[src/rtl/image_pkg.sv]
// Shared types and defaults for the image buffer consumers: window tags,
// fetch FSM encoding and the buffer address width helper.
package image_pkg;

  localparam int DEF_IMG_WIDTH  = 45;
  localparam int DEF_IMG_HEIGHT = 45;
  localparam int DEF_WIN_SIZE   = 24;
  localparam int W_COORD        = 16;

  function automatic int addr_width(input int w, input int h);
    return (w * h > 1) ? $clog2(w * h) : 1;
  endfunction

  // Coordinates are carried at a fixed width; consumers slice to their port width.
  typedef struct packed {
    logic               sow;
    logic               eow;
    logic [W_COORD-1:0] win_x;
    logic [W_COORD-1:0] win_y;
  } win_tag_t;

  typedef enum logic [1:0] {IDLE, ISSUE, DRAIN} fetch_state_t;

endpackage

[src/rtl/sync_fifo.sv]
// Small synchronous FIFO with valid/ready on both sides; storage is reset so
// the read port never shows X.
module sync_fifo #(
  parameter int DEPTH = 2,
  parameter int WIDTH = 8
) (
  input  logic             clk,
  input  logic             rst,
  input  logic             in_valid,
  output logic             in_ready,
  input  logic [WIDTH-1:0] in_data,
  output logic             out_valid,
  input  logic             out_ready,
  output logic [WIDTH-1:0] out_data
);

  localparam int W_PTR = (DEPTH > 1) ? $clog2(DEPTH) : 1;
  localparam int W_CNT = $clog2(DEPTH + 1);

  logic [DEPTH-1:0][WIDTH-1:0] mem;
  logic [W_PTR-1:0]            wr_ptr, rd_ptr;
  logic [W_CNT-1:0]            count;
  logic                        push, pop;

  assign in_ready  = (count != W_CNT'(DEPTH));
  assign out_valid = (count != '0);
  assign push      = in_valid & in_ready;
  assign pop       = out_valid & out_ready;
  assign out_data  = mem[rd_ptr];

  always_ff @(posedge clk or negedge rst) begin
    if (!rst) begin
      mem    <= '0;
      wr_ptr <= '0;
      rd_ptr <= '0;
      count  <= '0;
    end else begin
      if (push) begin
        mem[wr_ptr] <= in_data;
        wr_ptr      <= (wr_ptr == W_PTR'(DEPTH - 1)) ? '0 : wr_ptr + W_PTR'(1);
      end
      if (pop)
        rd_ptr <= (rd_ptr == W_PTR'(DEPTH - 1)) ? '0 : rd_ptr + W_PTR'(1);
      case ({push, pop})
        2'b10:   count <= count + W_CNT'(1);
        2'b01:   count <= count - W_CNT'(1);
        default: count <= count;
      endcase
    end
  end

endmodule

[src/rtl/window_fetch.sv]
// Scans every WIN_SIZE x WIN_SIZE window of the resident frame, issues one
// buffer read per window pixel under credit control, and re-streams the pixels tagged.
module window_fetch
  import image_pkg::*;
#(
  parameter int  W_DATA     = 8,
  parameter int  IMG_WIDTH  = DEF_IMG_WIDTH,
  parameter int  IMG_HEIGHT = DEF_IMG_HEIGHT,
  parameter int  WIN_SIZE   = DEF_WIN_SIZE,
  parameter int  STEP       = 1,
  parameter int  RD_LAT     = 1,
  localparam int W_ADDR     = addr_width(IMG_WIDTH, IMG_HEIGHT),
  localparam int W_X        = $clog2(IMG_WIDTH),
  localparam int W_Y        = $clog2(IMG_HEIGHT)
) (
  input  logic              clk,
  input  logic              rst,
  input  logic              start_valid,
  output logic              start_ready,
  output logic              addr_valid,
  input  logic              addr_ready,
  output logic [W_ADDR-1:0] addr_data,
  input  logic              pix_valid,
  output logic              pix_ready,
  input  logic [W_DATA-1:0] pix_data,
  output logic              dout_valid,
  input  logic              dout_ready,
  output logic [W_DATA-1:0] dout_data,
  output logic              dout_sow,
  output logic              dout_eow,
  output logic [W_X-1:0]    dout_win_x,
  output logic [W_Y-1:0]    dout_win_y,
  output logic              done
);

  localparam int DEPTH  = RD_LAT + 1;
  localparam int W_CRED = $clog2(DEPTH + 1);
  localparam int W_P    = $clog2(WIN_SIZE + 1);
  localparam int W_FIFO = W_DATA + $bits(win_tag_t);

  localparam logic [W_P-1:0]    P_LAST      = W_P'(WIN_SIZE - 1);
  localparam logic [W_X-1:0]    X_LAST      = W_X'(((IMG_WIDTH - WIN_SIZE) / STEP) * STEP);
  localparam logic [W_Y-1:0]    Y_LAST      = W_Y'(((IMG_HEIGHT - WIN_SIZE) / STEP) * STEP);
  localparam logic [W_ADDR-1:0] ROW_INC     = W_ADDR'(IMG_WIDTH);
  localparam logic [W_ADDR-1:0] WIN_ROW_INC = W_ADDR'(STEP * IMG_WIDTH);

  fetch_state_t      state, state_nxt;
  logic [W_X-1:0]    win_x;
  logic [W_Y-1:0]    win_y;
  logic [W_P-1:0]    px, py;
  logic [W_ADDR-1:0] row_base, win_base;
  logic [W_CRED-1:0] cred;
  logic [RD_LAT:1]   vld_pipe;
  win_tag_t          tag_pipe [1:RD_LAT];
  win_tag_t          cur_tag, out_tag;
  logic              take, ret, last_addr, start_go;
  logic              fifo_in_valid, fifo_in_ready;
  logic [W_FIFO-1:0] fifo_in_data, fifo_out_data;
  logic              unused_tag_hi;

  assign start_ready = rst & (state == IDLE);
  assign pix_ready   = rst;
  assign start_go    = start_valid & start_ready;

  assign take      = addr_valid & addr_ready;
  assign ret       = dout_valid & dout_ready;
  assign last_addr = (px == P_LAST) && (py == P_LAST) && (win_x == X_LAST) && (win_y == Y_LAST);

  // A credit returning this cycle may be spent immediately; this keeps one
  // pixel per cycle with only RD_LAT+1 slots, and once raised addr_valid
  // cannot drop because an unspent return always lands in cred.
  assign addr_valid = (state == ISSUE) && ((cred != '0) || ret);
  assign addr_data  = row_base + W_ADDR'(win_x) + W_ADDR'(px);

  always_comb begin
    cur_tag       = '0;
    cur_tag.sow   = (px == '0) && (py == '0);
    cur_tag.eow   = (px == P_LAST) && (py == P_LAST);
    cur_tag.win_x = W_COORD'(win_x);
    cur_tag.win_y = W_COORD'(win_y);
  end

  always_ff @(posedge clk or negedge rst) begin
    if (!rst) state <= IDLE;
    else      state <= state_nxt;
  end

  always_comb begin
    state_nxt = state;
    done      = 1'b0;
    unique case (state)
      IDLE:    if (start_go) state_nxt = ISSUE;
      ISSUE:   if (take && last_addr) state_nxt = DRAIN;
      DRAIN:   if (!dout_valid && (vld_pipe == '0)) begin
                 state_nxt = IDLE;
                 done      = 1'b1;
               end
      default: state_nxt = IDLE;
    endcase
  end

  // Address walk: row_base tracks (win_y+py)*IMG_WIDTH by accumulation.
  always_ff @(posedge clk or negedge rst) begin
    if (!rst) begin
      px <= '0; py <= '0; win_x <= '0; win_y <= '0;
      row_base <= '0; win_base <= '0;
    end else if (start_go || (take && last_addr)) begin
      px <= '0; py <= '0; win_x <= '0; win_y <= '0;
      row_base <= '0; win_base <= '0;
    end else if (take) begin
      if (px != P_LAST) begin
        px <= px + W_P'(1);
      end else begin
        px <= '0;
        if (py != P_LAST) begin
          py       <= py + W_P'(1);
          row_base <= row_base + ROW_INC;
        end else begin
          py <= '0;
          if (win_x != X_LAST) begin
            win_x    <= win_x + W_X'(STEP);
            row_base <= win_base;
          end else begin
            win_x    <= '0;
            win_y    <= win_y + W_Y'(STEP);
            win_base <= win_base + WIN_ROW_INC;
            row_base <= win_base + WIN_ROW_INC;
          end
        end
      end
    end
  end

  always_ff @(posedge clk or negedge rst) begin
    if (!rst)               cred <= W_CRED'(DEPTH);
    else if (take && !ret)  cred <= cred - W_CRED'(1);
    else if (ret && !take)  cred <= cred + W_CRED'(1);
  end

  // Tags ride alongside the read so they meet their pixel at the FIFO input.
  always_ff @(posedge clk or negedge rst) begin
    if (!rst) begin
      vld_pipe <= '0;
      for (int k = 1; k <= RD_LAT; k++) tag_pipe[k] <= '0;
    end else begin
      vld_pipe[1] <= take;
      tag_pipe[1] <= cur_tag;
      for (int k = 2; k <= RD_LAT; k++) begin
        vld_pipe[k] <= vld_pipe[k-1];
        tag_pipe[k] <= tag_pipe[k-1];
      end
    end
  end

  assign fifo_in_valid = pix_valid & vld_pipe[RD_LAT];
  assign fifo_in_data  = {tag_pipe[RD_LAT], pix_data};

  sync_fifo #(.DEPTH(DEPTH), .WIDTH(W_FIFO)) u_ret_fifo (
    .clk       (clk),
    .rst       (rst),
    .in_valid  (fifo_in_valid),
    .in_ready  (fifo_in_ready),
    .in_data   (fifo_in_data),
    .out_valid (dout_valid),
    .out_ready (dout_ready),
    .out_data  (fifo_out_data)
  );

  assign {out_tag, dout_data} = fifo_out_data;
  assign dout_sow      = dout_valid & out_tag.sow;
  assign dout_eow      = dout_valid & out_tag.eow;
  assign dout_win_x    = out_tag.win_x[W_X-1:0];
  assign dout_win_y    = out_tag.win_y[W_Y-1:0];
  assign unused_tag_hi = ^{out_tag.win_x[W_COORD-1:W_X], out_tag.win_y[W_COORD-1:W_Y]};

  a_pix_expected: assert property (@(posedge clk) disable iff (!rst) pix_valid |-> vld_pipe[RD_LAT]);
  a_fifo_room:    assert property (@(posedge clk) disable iff (!rst) fifo_in_valid |-> fifo_in_ready);

endmodule

[config.mk]
export PLATFORM = ihp-sg13g2
export DESIGN_NAME = window_fetch
export DESIGN_NICKNAME = d
export VERILOG_FILES = /design/src/rtl/image_pkg.sv /design/src/rtl/sync_fifo.sv /design/src/rtl/window_fetch.sv
export SDC_FILE = /design/constraint.sdc
export NUM_CORES = 1
export LEC_CHECK = 0
export BUFFER_PORTS_ARGS = -buffer_cell sg13g2_buf_1
export CAP_MARGIN = 25
export CELL_PAD_IN_SITES_DETAIL_PLACEMENT = 0
export CELL_PAD_IN_SITES_GLOBAL_PLACEMENT = 1
export CORE_ASPECT_RATIO = 0.8
export CORE_MARGIN = 20
export CORE_UTILIZATION = 25
export CTS_CLUSTER_DIAMETER = 50
export DETAILED_ROUTE_END_ITERATION = 12
export PLACE_DENSITY = 0.53
export SKIP_CTS_REPAIR_TIMING = 1
export SYNTH_ARGS = -nofsm -noshare
export SYNTH_HDL_FRONTEND = slang
export SYNTH_SLANG_ARGS = --single-unit
[constraint.sdc]
create_clock -name clk -period 2.3 [get_ports clk]
set_clock_uncertainty 0.2 [all_clocks]
set_input_delay 0.115 -clock clk [delete_from_list [all_inputs] [get_ports clk]]
set_output_delay 0.115 -clock clk [all_outputs]
set_load 0.01 [all_outputs]
[ihp-sg13g2_excerpts/config.mk]
# Some lines of ihp-sg13g2/config.mk
# A value set with ?= is a default, which the design's own settings replace.
export DONT_USE_CELLS += \
sg13g2_lgcp_1 \
sg13g2_sighold \
sg13g2_slgcp_1 \
sg13g2_dfrbp_2
export MIN_ROUTING_LAYER    ?= Metal2
export MAX_ROUTING_LAYER    ?= Metal5
[ihp-sg13g2_excerpts/tech.lef]
# Some lines of ihp-sg13g2/lef/sg13g2_tech.lef
LAYER Metal2
  TYPE ROUTING ;
  DIRECTION VERTICAL ;
  PITCH 0.48 ;
  WIDTH 0.20 ;
END Metal2
LAYER Metal3
  TYPE ROUTING ;
  DIRECTION HORIZONTAL ;
  PITCH 0.42 ;
  WIDTH 0.20 ;
END Metal3
LAYER Metal4
  TYPE ROUTING ;
  DIRECTION VERTICAL ;
  PITCH 0.48 ;
  WIDTH 0.20 ;
END Metal4
LAYER Metal5
  TYPE ROUTING ;
  DIRECTION HORIZONTAL ;
  PITCH 0.42 ;
  WIDTH 0.20 ;
END Metal5
# Some lines of ihp-sg13g2/lef/sg13g2_stdcell.lef
SITE CoreSite
  CLASS CORE ;
  SIZE 0.48 BY 3.78 ;
END CoreSite
[ihp-sg13g2_excerpts/setRC.tcl]
# Some lines of ihp-sg13g2/setRC.tcl
# kohm/um and pF/um, for estimates until the routed wires are extracted.
set_layer_rc -layer Metal2 -resistance 2.53519E-03 -capacitance 1.69121E-04
set_layer_rc -layer Metal3 -resistance 1.54329E-03 -capacitance 1.82832E-04
set_layer_rc -layer Metal4 -resistance 6.31424E-04 -capacitance 1.66454E-04
set_layer_rc -layer Metal5 -resistance 6.84051E-04 -capacitance 8.57431E-05
set_wire_rc -signal -resistance 2.07259E-03 -capacitance 1.73072E-04
set_wire_rc -clock -resistance 2.48603E-03 -capacitance 1.44812E-04
[ihp-sg13g2_excerpts/cells.lib]
/* Parts of the Liberty data used for synthesis and timing (excerpt, values as in the source).
   Cells: for some kinds of gate, the type with the most total area after synthesis (run 1). It also
   covers part of the worst setup path after layout (run 1). Some of that path's arcs have their
   delay table, with only the index points near the path's slews and loads. Of an arc's conditions,
   only those that set its delay on the path are kept. Further tables are examples, with their first
   few index points only. Everything else is left out. */
/* ihp-sg13g2/lib/sg13g2_stdcell_typ_1p20V_25C.lib */
library (sg13g2_stdcell_typ_1p20V_25C) {
  delay_model : table_lookup;
  capacitive_load_unit (1,pf);
  leakage_power_unit : "1pW";
  time_unit : "1ns";
  voltage_unit : "1V";
  nom_temperature : 25;
  nom_voltage : 1.2;
  operating_conditions (sg13g2_stdcell_typ_1p20V_25C) {
    process : 1;
    temperature : 25;
    voltage : 1.2;
  }
  power_lut_template (POWER_7x7ds1) {
    variable_1 : input_transition_time;
    variable_2 : total_output_net_capacitance;
  }
  lu_table_template (TIMING_DELAY_7x7ds1) {
    variable_1 : input_net_transition;
    variable_2 : total_output_net_capacitance;
  }
  power_lut_template (passive_POWER_7x1ds1) {
    variable_1 : input_transition_time;
  }
  cell (sg13g2_buf_1) {
    area : 7.2576;
    pin (X) {
      direction : "output";
      function : "A";
      timing () {
        related_pin : "A";
        timing_sense : positive_unate;
        timing_type : combinational;
        cell_fall (TIMING_DELAY_7x7ds1) {
          index_1 ("0.0186, 0.0966, 0.174");
          index_2 ("0.001, 0.0234");
          values ( \
            "0.0526983, 0.107891", \
            "0.0854813, 0.142136", \
            "0.105421, 0.163464" \
          );
        }
      }
    }
    pin (A) {
      direction : "input";
      capacitance : 0.00226339;
    }
  }
  cell (sg13g2_dfrbpq_1) {
    area : 48.9888;
    cell_leakage_power : 510.516;
    pin (Q) {
      direction : "output";
      function : "IQ";
    }
    pin (CLK) {
      direction : "input";
      capacitance : 0.00276968;
      internal_power () {
        rise_power (passive_POWER_7x1ds1) {
          index_1 ("0.0186, 0.0966, 0.174");
          values ( \
            "0.0110468, 0.0106605, 0.0106869" \
          );
        }
      }
    }
    pin (D) {
      direction : "input";
      capacitance : 0.00141962;
    }
    pin (RESET_B) {
      direction : "input";
      capacitance : 0.00508666;
    }
    ff (IQ,IQN) {
      clear : "RESET_B'";
      clocked_on : "CLK";
      next_state : "D";
    }
  }
  cell (sg13g2_dfrbpq_2) {
    area : 50.8032;
    pin (Q) {
      direction : "output";
      function : "IQ";
      timing () {
        related_pin : "CLK";
        timing_sense : non_unate;
        timing_type : rising_edge;
        cell_rise (TIMING_DELAY_7x7ds1) {
          index_1 ("0.0186, 0.0966");
          index_2 ("0.001, 0.0468");
          values ( \
            "0.167479, 0.239245", \
            "0.205028, 0.276785" \
          );
        }
      }
    }
    pin (CLK) {
      direction : "input";
      capacitance : 0.00277906;
    }
    pin (D) {
      direction : "input";
      capacitance : 0.00142328;
    }
    pin (RESET_B) {
      direction : "input";
      capacitance : 0.00513072;
    }
    ff (IQ,IQN) {
      clear : "RESET_B'";
      clocked_on : "CLK";
      next_state : "D";
    }
  }
  cell (sg13g2_mux2_1) {
    area : 18.144;
    cell_leakage_power : 246.339;
    pin (X) {
      direction : "output";
      function : "(!S*A0)+(S*A1)";
      internal_power () {
        related_pin : "S";
        rise_power (POWER_7x7ds1) {
          index_1 ("0.0186, 0.0966");
          index_2 ("0.001, 0.0234");
          values ( \
            "0.00907677, 0.00945737", \
            "0.00898543, 0.00934673" \
          );
        }
      }
    }
    pin (A0) {
      direction : "input";
      capacitance : 0.00278055;
    }
    pin (A1) {
      direction : "input";
      capacitance : 0.00288461;
    }
    pin (S) {
      direction : "input";
      capacitance : 0.00505031;
    }
  }
  cell (sg13g2_nand3b_1) {
    area : 12.7008;
    pin (Y) {
      direction : "output";
      function : "!(!A_N*B*C)";
      timing () {
        related_pin : "C";
        timing_sense : negative_unate;
        timing_type : combinational;
        cell_fall (TIMING_DELAY_7x7ds1) {
          index_1 ("0.0966, 0.174");
          index_2 ("0.001, 0.0234, 0.039");
          values ( \
            "0.0852217, 0.226951, 0.320666", \
            "0.10193, 0.253028, 0.347963" \
          );
        }
      }
    }
    pin (A_N) {
      direction : "input";
      capacitance : 0.00222256;
    }
    pin (B) {
      direction : "input";
      capacitance : 0.00297309;
    }
    pin (C) {
      direction : "input";
      capacitance : 0.00298984;
    }
  }
  cell (sg13g2_nor2_1) {
    area : 7.2576;
    cell_leakage_power : 82.9235;
    pin (Y) {
      direction : "output";
      function : "!(A+B)";
    }
    pin (A) {
      direction : "input";
      capacitance : 0.00304068;
    }
    pin (B) {
      direction : "input";
      capacitance : 0.00291906;
    }
  }
  cell (sg13g2_o21ai_1) {
    area : 9.072;
    cell_leakage_power : 126.64;
    pin (Y) {
      direction : "output";
      function : "!((A1+A2)*B1)";
    }
    pin (A1) {
      direction : "input";
      capacitance : 0.00337155;
    }
    pin (A2) {
      direction : "input";
      capacitance : 0.0033406;
    }
    pin (B1) {
      direction : "input";
      capacitance : 0.00320963;
    }
  }
  cell (sg13g2_xnor2_1) {
    area : 14.5152;
    cell_leakage_power : 194.767;
    pin (Y) {
      direction : "output";
      function : "!(A^B)";
      timing () {
        related_pin : "A";
        timing_sense : positive_unate;
        timing_type : combinational;
        when : "B";
        cell_rise (TIMING_DELAY_7x7ds1) {
          index_1 ("0.0186, 0.0966, 0.174");
          index_2 ("0.001, 0.0234");
          values ( \
            "0.0729248, 0.140903", \
            "0.10391, 0.172873", \
            "0.125105, 0.195179" \
          );
        }
      }
    }
    pin (A) {
      direction : "input";
      capacitance : 0.00562179;
    }
    pin (B) {
      direction : "input";
      capacitance : 0.00508831;
    }
  }
}
Use of the excerpt's cells after synthesis (run 1)
{"lib_cell": "dfrbpq_1", "n": 111, "total_area_um2": 5437.8}
{"lib_cell": "mux2_1", "n": 64, "total_area_um2": 1161.2}
{"lib_cell": "xnor2_1", "n": 41, "total_area_um2": 595.1}
{"lib_cell": "o21ai_1", "n": 65, "total_area_um2": 589.7}
{"lib_cell": "nor2_1", "n": 41, "total_area_um2": 297.6}
{"lib_cell": "buf_1", "n": 35, "total_area_um2": 254.0}
{"lib_cell": "nand3b_1", "n": 4, "total_area_um2": 50.8}
{"lib_cell": "other types (27)", "n": 228, "total_area_um2": 2394.9}
{"lib_cell": "all cells", "n": 589, "total_area_um2": 10781.1}

Slew, load and delay along the final worst setup path (run 1)
Loads are pin plus wire capacitance. Wire resistance can move a delay away from a plain table lookup.
{"block": "layout_path_start", "path_kind": "reg-to-output", "launch_clk_at_ns": 0.2930}
{"lib_cell": "dfrbpq_2", "pins": "CLK to Q", "edges": "rise to rise", "input_wire_delay_ns": 0.0000, "input_transition_ns": 0.0304, "load_cap_pF": 0.0340, "arc_delay_ns": 0.2246}
{"lib_cell": "xnor2_1", "pins": "B to Y", "edges": "rise to rise", "input_wire_delay_ns": 0.0004, "input_transition_ns": 0.0796, "load_cap_pF": 0.0140, "arc_delay_ns": 0.1501}
{"lib_cell": "xnor2_1", "pins": "A to Y", "edges": "rise to rise", "input_wire_delay_ns": 0.0001, "input_transition_ns": 0.1449, "load_cap_pF": 0.0083, "arc_delay_ns": 0.1398}
{"lib_cell": "nand3b_1", "pins": "C to Y", "edges": "rise to fall", "input_wire_delay_ns": 0.0000, "input_transition_ns": 0.1129, "load_cap_pF": 0.0086, "arc_delay_ns": 0.1374}
{"lib_cell": "a221oi_1", "pins": "A1 to Y", "edges": "fall to rise", "input_wire_delay_ns": 0.0001, "input_transition_ns": 0.0994, "load_cap_pF": 0.0118, "arc_delay_ns": 0.2340}
{"lib_cell": "nor2_2", "pins": "B to Y", "edges": "rise to fall", "input_wire_delay_ns": 0.0002, "input_transition_ns": 0.2086, "load_cap_pF": 0.0108, "arc_delay_ns": 0.0819}
{"lib_cell": "o21ai_1", "pins": "A2 to Y", "edges": "fall to rise", "input_wire_delay_ns": 0.0001, "input_transition_ns": 0.0567, "load_cap_pF": 0.0048, "arc_delay_ns": 0.1001}
{"lib_cell": "buf_2", "pins": "A to X", "edges": "rise to rise", "input_wire_delay_ns": 0.0000, "input_transition_ns": 0.0864, "load_cap_pF": 0.0239, "arc_delay_ns": 0.1236}
{"lib_cell": "nand4_1", "pins": "D to Y", "edges": "rise to fall", "input_wire_delay_ns": 0.0008, "input_transition_ns": 0.0598, "load_cap_pF": 0.0060, "arc_delay_ns": 0.1364}
{"lib_cell": "xnor2_1", "pins": "B to Y", "edges": "fall to fall", "input_wire_delay_ns": 0.0000, "input_transition_ns": 0.1142, "load_cap_pF": 0.0039, "arc_delay_ns": 0.1208}
{"lib_cell": "buf_1", "pins": "A to X", "edges": "fall to fall", "input_wire_delay_ns": 0.0000, "input_transition_ns": 0.0474, "load_cap_pF": 0.0134, "arc_delay_ns": 0.0955}
{"block": "layout_path_end", "t_arrival_ns": 1.8392, "required_time_ns": 1.9850, "setup_slack_ns": 0.1458}

==> out/metrics.cfg, run 1 <==
[critical_path]
criticalPathCategory = register to output pin
cp-end-kind = output pin
cp_max_fo = 8
cp.required_ns = 1.99
start_kind = register
worstPathArrival_ns = 1.84

[synth]
synth_cell_types = 34
yosysSeqAreaShare_pct = 50.44
synth.top_cell.area_share_pct = 50.44
synth-seq-cells = 111
ys_warn_count = 1
synth_area_leaders = dfrbpq_1 50%, mux2_1 11%, xnor2_1 5.5%
yosysTopAreaCell = dfrbpq_1
synth_cells = 589
syn-num-nets = 603
postSynthAreaPerCell_sq_um = 18.30
syn_area_sq_um = 10780

[drt]
ant_nets = 0
drt-total-wl_um = 20110
vias = 4286
firstDrtPassIters = 4
wl_metal2_um = 9847
drt-wirelength-per-cell_um = 29.53
vias_per_cell = 6.294
drc = 0
metal3WireLength_um = 10150
dr_wl_metal4_um = 110
first_iter_violations = 133

[cells_and_area]
drive_above_1_share_pct = 4.258
ff_latch_area_sq_um = 5441
final_common_cell = dfrbpq_1
area_growth_pct = 11.04
multi_input_area_sq_um = 4663
layout_common_cells = 109 x dfrbpq_1, 108 x buf_1, 65 x o21ai_1
nets = 696
design_area_sq_um = 11970
num-fill-cells = 2797
diodes = 0
fin_cells = 681

[sta]
hold_ws_ns = -0.005977
min_period_over_period_pct = 93.66
finalCriticalPeriod_ns = 2.154
fmax_mhz = 464.2
setup_viol = 0
drv_fanout = 1
drv_slew = 0
hold_viol = 1
maxSlewHeadroom_pct = 82.70
worst_pin_slew_ns = 0.4338

[clocking]
root_buffer = buf_8
numCtsBuffers = 17
clk_pin_slew_ns = 0.03
cts_tree = built
cts_htree_levels = 4
numClockSinks = 111
clk_latency_ns = 0.30
cts_buffer_depth = 2

[grt]
grt_pass1_wl_um = 31180
grt.metal4_usage_pct = 0
busiest_layer = Metal2
grt_pass1_vias = 4547
use_metal3_pct = 8.048
grt_usage_pct = 4.362
gr-usage-metal2_pct = 9.506
grt_max_degree = 17
grt-ovfl-total = 0
antenna_found_initial = 0

[floorplan]
pin_count = 52
rows = 48
tap-cell-count = 0
die-height_um = 225.7
initial_core_util_pct = 25.63
die_x_um = 272.2
dieArea_sq_um = 61440
core_area_sq_um = 42070

[pwr]
peakVddDrop_mv = 4.141
p_per_area_nw_per_um2 = 478.9
p_leak_uw = 1.942

[placed_design]
io_buffers = 51
routabilityCongestion = 0.4731
dp_cells = 644
placed_area_sq_um = 10960
dp_hpwl_um = 15850

[status]
violations = negative hold slack, max-fanout violations
outcome = finished, violations left

[hold_path]
min_path_type = primary input to register

[run]
drv_cap = 0

per-layer routing:
layer / up-vias / part of all wire [%]
Metal1: 2284 / -
Metal4: 0 / 0.55
Metal5: - / 0
Metal3: 35 / 50
Metal2: 1967 / 49
stage by stage:
| step | total power [uW] | TNS, ns | worst slack [ns] | util [%] |
|---|---|---|---|---|
| floorplan | 3889 | 0 | 0.4816 | - |
| global placement | 4157 | 0 | 0.1942 | 26.06 |
| detailed placement | 4178 | 0 | 0.1448 | 26.06 |
| CTS | 5785 | -0.5520 | -0.1997 | 27.86 |
| global route | 5979 | -0.0003713 | -0.0003713 | 28.46 |
| finish | 5734 | 0 | 0.1458 | 28.46 |
cell usage after synthesis, drive strengths merged:
cell type / number
a21o: 9
a21oi: 32
a221oi: 3
a22oi: 3
and2: 11
and3: 6
and4: 2
buf: 51
dfrbpq: 111
inv: 16
mux2: 65
nand2: 37
nand2b: 14
nand3: 16
nand3b: 4
nand4: 12
nor2: 42
nor2b: 10
nor3: 12
nor4: 3
o21ai: 65
or2: 5
or3: 1
or4: 4
xnor2: 41
xor2: 14
sequential cells by signal, indices dropped and copies added, names as in the netlist:
register / count
row_base: 11
u_ret_fifo.mem: 44
win_y: 6
u_ret_fifo.rd_ptr: 1
px: 5
fifo_in_data: 14
py: 5
cred: 2
u_ret_fifo.wr_ptr: 1
u_ret_fifo.count: 2
win_base: 11
state: 2
win_x: 6
vld_pipe: 1
report_power, final:
group          switching (uW)  total, uW  internal (uW)
Sequential                139       3160           3020
Combinational             462        982            521
Clock                     546       1590           1040
Total                    1150       5730           4590
worst paths after layout:
kind,start,end,slack (ns),cells past startpoint
worst min register to register,win_y[5]$_DFFE_PN0P_,fifo_in_data[13]$_DFF_PN0_,0.03,0
worst min-delay path,addr_ready,vld_pipe$_DFF_PN0_,-0.006,4
worst max register to register,px[4]$_DFFE_PN0P_,win_base[3]$_DFFE_PN0P_,0.31,8
max in group asynchronous,rst,u_ret_fifo.mem[10]$_DFFE_PN0P_,1.10,5
min in group asynchronous,rst,u_ret_fifo.mem[83]$_DFFE_PN0P_,0.11,2
worst max-delay path,win_x[2]$_DFFE_PN0P_,addr_data[10],0.15,10
cell type report:
cell class              instances  share of cell area (%)
clock buffers                  17                   6.259
flip-flops and latches        111                   45.45
inverters                      16                  0.7275
repair buffers                125                   8.563
clock inverters                 1                 0.04547
multi-input cells             411                   38.95
critical path, stage by stage (launching register included):
cell and delay (ns):
dfrbpq_2 0.22, xnor2_1 0.15, xnor2_1 0.14, nand3b_1 0.14
a221oi_1 0.23, nor2_2 0.08, o21ai_1 0.10, buf_2 0.12
nand4_1 0.14, xnor2_1 0.12, buf_1 0.10
logic make-up after synthesis:
family	after synthesis	share of synthesized area [%]
simple gates	179	14.96
compound gates	112	9.928
flops	111	50.44
buf+inv	67	6.311
mux	65	10.96
xor+xnor	55	7.405
No activity file was read; power rests on OpenSTA's default activity.
==> run 2, diff against run 1 <==
--- a/config.mk
+++ b/config.mk
@@ -11,10 +11,12 @@
 export CELL_PAD_IN_SITES_GLOBAL_PLACEMENT = 1
 export CORE_ASPECT_RATIO = 0.8
 export CORE_MARGIN = 20
-export CORE_UTILIZATION = 25
+export CORE_UTILIZATION = 35
 export CTS_CLUSTER_DIAMETER = 50
 export DETAILED_ROUTE_END_ITERATION = 12
-export PLACE_DENSITY = 0.53
+export GPL_TIMING_DRIVEN = 1
+export PLACE_DENSITY = 0.67
+export REMOVE_ABC_BUFFERS = 1
 export SKIP_CTS_REPAIR_TIMING = 1
 export SYNTH_ARGS = -nofsm -noshare
 export SYNTH_HDL_FRONTEND = slang
==> run 2 against run 1 <==
Against the previous run: the flow finishes with violations (max-fanout violations); final cell count is 0.15% lower; sequential power barely moved; sequential share of layout area hardly changed; die area down 24%; core utilization up 12 points; critical endpoint is now addr_data[8]; largest power group unchanged.
==> out/metrics.cfg, run 2 (synthesis results as in run 1) <==
[status]
outcome = finished, violations left
violations = max-fanout violations

[floorplan]
rows = 40
core_area_sq_um = 29610
die-height_um = 197.0
pin_count = 52
dieArea_sq_um = 46530
die_x_um = 236.2
initial_core_util_pct = 36.41
tap-cell-count = 0

[clocking]
numCtsBuffers = 17
root_buffer = buf_8
clk_latency_ns = 0.30
clk_pin_slew_ns = 0.03
cts_htree_levels = 4
numClockSinks = 111
cts_tree = built
cts_buffer_depth = 2

[drt]
firstDrtPassIters = 4
first_iter_violations = 234
drt-total-wl_um = 19320
drc = 0
drt-wirelength-per-cell_um = 28.41
vias_per_cell = 6.388
ant_nets = 0
vias = 4344

[sta]
maxSlewHeadroom_pct = 85.79
rsz0062_at_grt = no
setup_viol = 0
finalCriticalPeriod_ns = 2.190
worst_pin_slew_ns = 0.3563
worst_slack_ns = 0.1101
min_period_over_period_pct = 95.21
drv_fanout = 1
hold_viol = 0
tns_ns = 0
drv_slew = 0
fmax_mhz = 456.6

[cells_and_area]
largest_reg_flops = 44
ff_latch_area_sq_um = 5445
num-fill-cells = 1783
diodes = 0
final_common_cell = buf_1
drive_above_1_share_pct = 4.706
top_register = u_ret_fifo.mem
multi_input_area_sq_um = 4678
nets = 695
area_growth_pct = 11.19
layout_common_cells = 108 x buf_1, 107 x dfrbpq_1, 65 x o21ai_1

[critical_path]
criticalPathCategory = register to output pin
start_kind = register
cp_cell_sequence = xnor2_1 > xnor2_1 > nand3b_1 > a221oi_1 > nor2_2 > o21ai_1 > buf_1 > nand2_1 > xnor2_1 > buf_1
max_stage_delay_ns = 0.27
crit_family = compound AO/OA/AOI/OAI gates
cp.required_ns = 1.99
worstPathArrival_ns = 1.87
cp-end-kind = output pin
cp_num_buf_inv = 2
crit_slowest_cell = a221oi_1
ff2ff_setup_slack_ns = 0.22
cp_max_fo = 7
crit_top_cell = xnor2_1

[hold_path]
min_path_type = primary input to asynchronous set/reset pin

[pwr]
p_per_area_nw_per_um2 = 479.5
peakVddDrop_mv = 5.206
p_leak_uw = 1.172

[grt]
grt_pass1_vias = 4438
grt_max_degree = 17
antenna_found_initial = 0
grt_usage_pct = 5.547
grt_pass1_wl_um = 29920
grt-ovfl-total = 0

[placed_design]
io_buffers = 51
routabilityCongestion = 0.4787
pre_cts_ws_ns = 0.1779
dp_hpwl_um = 14800

[run]
drv_cap = 0

-- run 2: cell count changes in the layout (fill, tap and decap cells not counted), sizes merged --
cell	previous run	this run
buf	130	128
dlygate4sd3	12	13
-- run 2: final timing paths --
kind                                            from                    endpoint  cells after the start
worst max register to register  win_x[0]$_DFFE_PN0P_     win_base[5]$_DFFE_PN0P_                      9
worst min register to register  win_y[5]$_DFFE_PN0P_  fifo_in_data[13]$_DFF_PN0_                      0
max in group asynchronous                        rst     row_base[0]$_DFFE_PN0P_                      4
worst min-delay path                             rst     win_base[4]$_DFFE_PN0P_                      1
worst max-delay path            win_x[2]$_DFFE_PN0P_                addr_data[8]                     10
min in group clk                win_y[5]$_DFFE_PN0P_  fifo_in_data[13]$_DFF_PN0_                      0
-- run 2: worst reg2reg max path, stage delays in order (launching register included) --
cell and delay (ns):
dfrbpq_1 0.24, nand2b_1 0.15, or4_1 0.32, nor4_2 0.24, buf_1 0.17, nand2b_1 0.17
nor2_1 0.17, buf_1 0.15, a21oi_1 0.09, o21ai_1 0.07
-- run 2: where the power goes --
group / switching, uW / internal, uW / total [uW]
combinational: 460 / 522 / 982
sequential: 151 / 3020 / 3180
clock: 547 / 1040 / 1590
total: 1160 / 4590 / 5750
-- run 2: stage by stage --
step           instance area (sq um)  std cells  power, uW  util, %  hold slack, ns
4_1_cts                        11710        661       5774    39.54         -0.2122
2_1_floorplan                  10190        538       3828        -       -0.003970
3_3_place_gp                   10950        643       4133    36.99         0.02057
6_report                       11990        680       5748    40.48        0.004914
5_1_grt                        11990        680       5972    40.48         0.03865
3_5_place_dp                   10950        643       4168    36.99         0.01985
-- run 2: layout make-up --
cell class	instances	area share [%]
flip-flops and latches	111	45.42
inverters	16	0.7265
clock inverters	1	0.04541
repair buffers	124	8.536
clock buffers	17	6.251
multi-input cells	411	39.02
-- run 2: layer usage --
layer	share of wire [%]	wire length, um	global-route usage [%]	vias up
Metal1	-	-	-	2281
Metal2	53	10170	13.55	1979
Metal3	45	8667	9.072	84
Metal4	2.5	482	0	0
Metal5	0	0	0	-
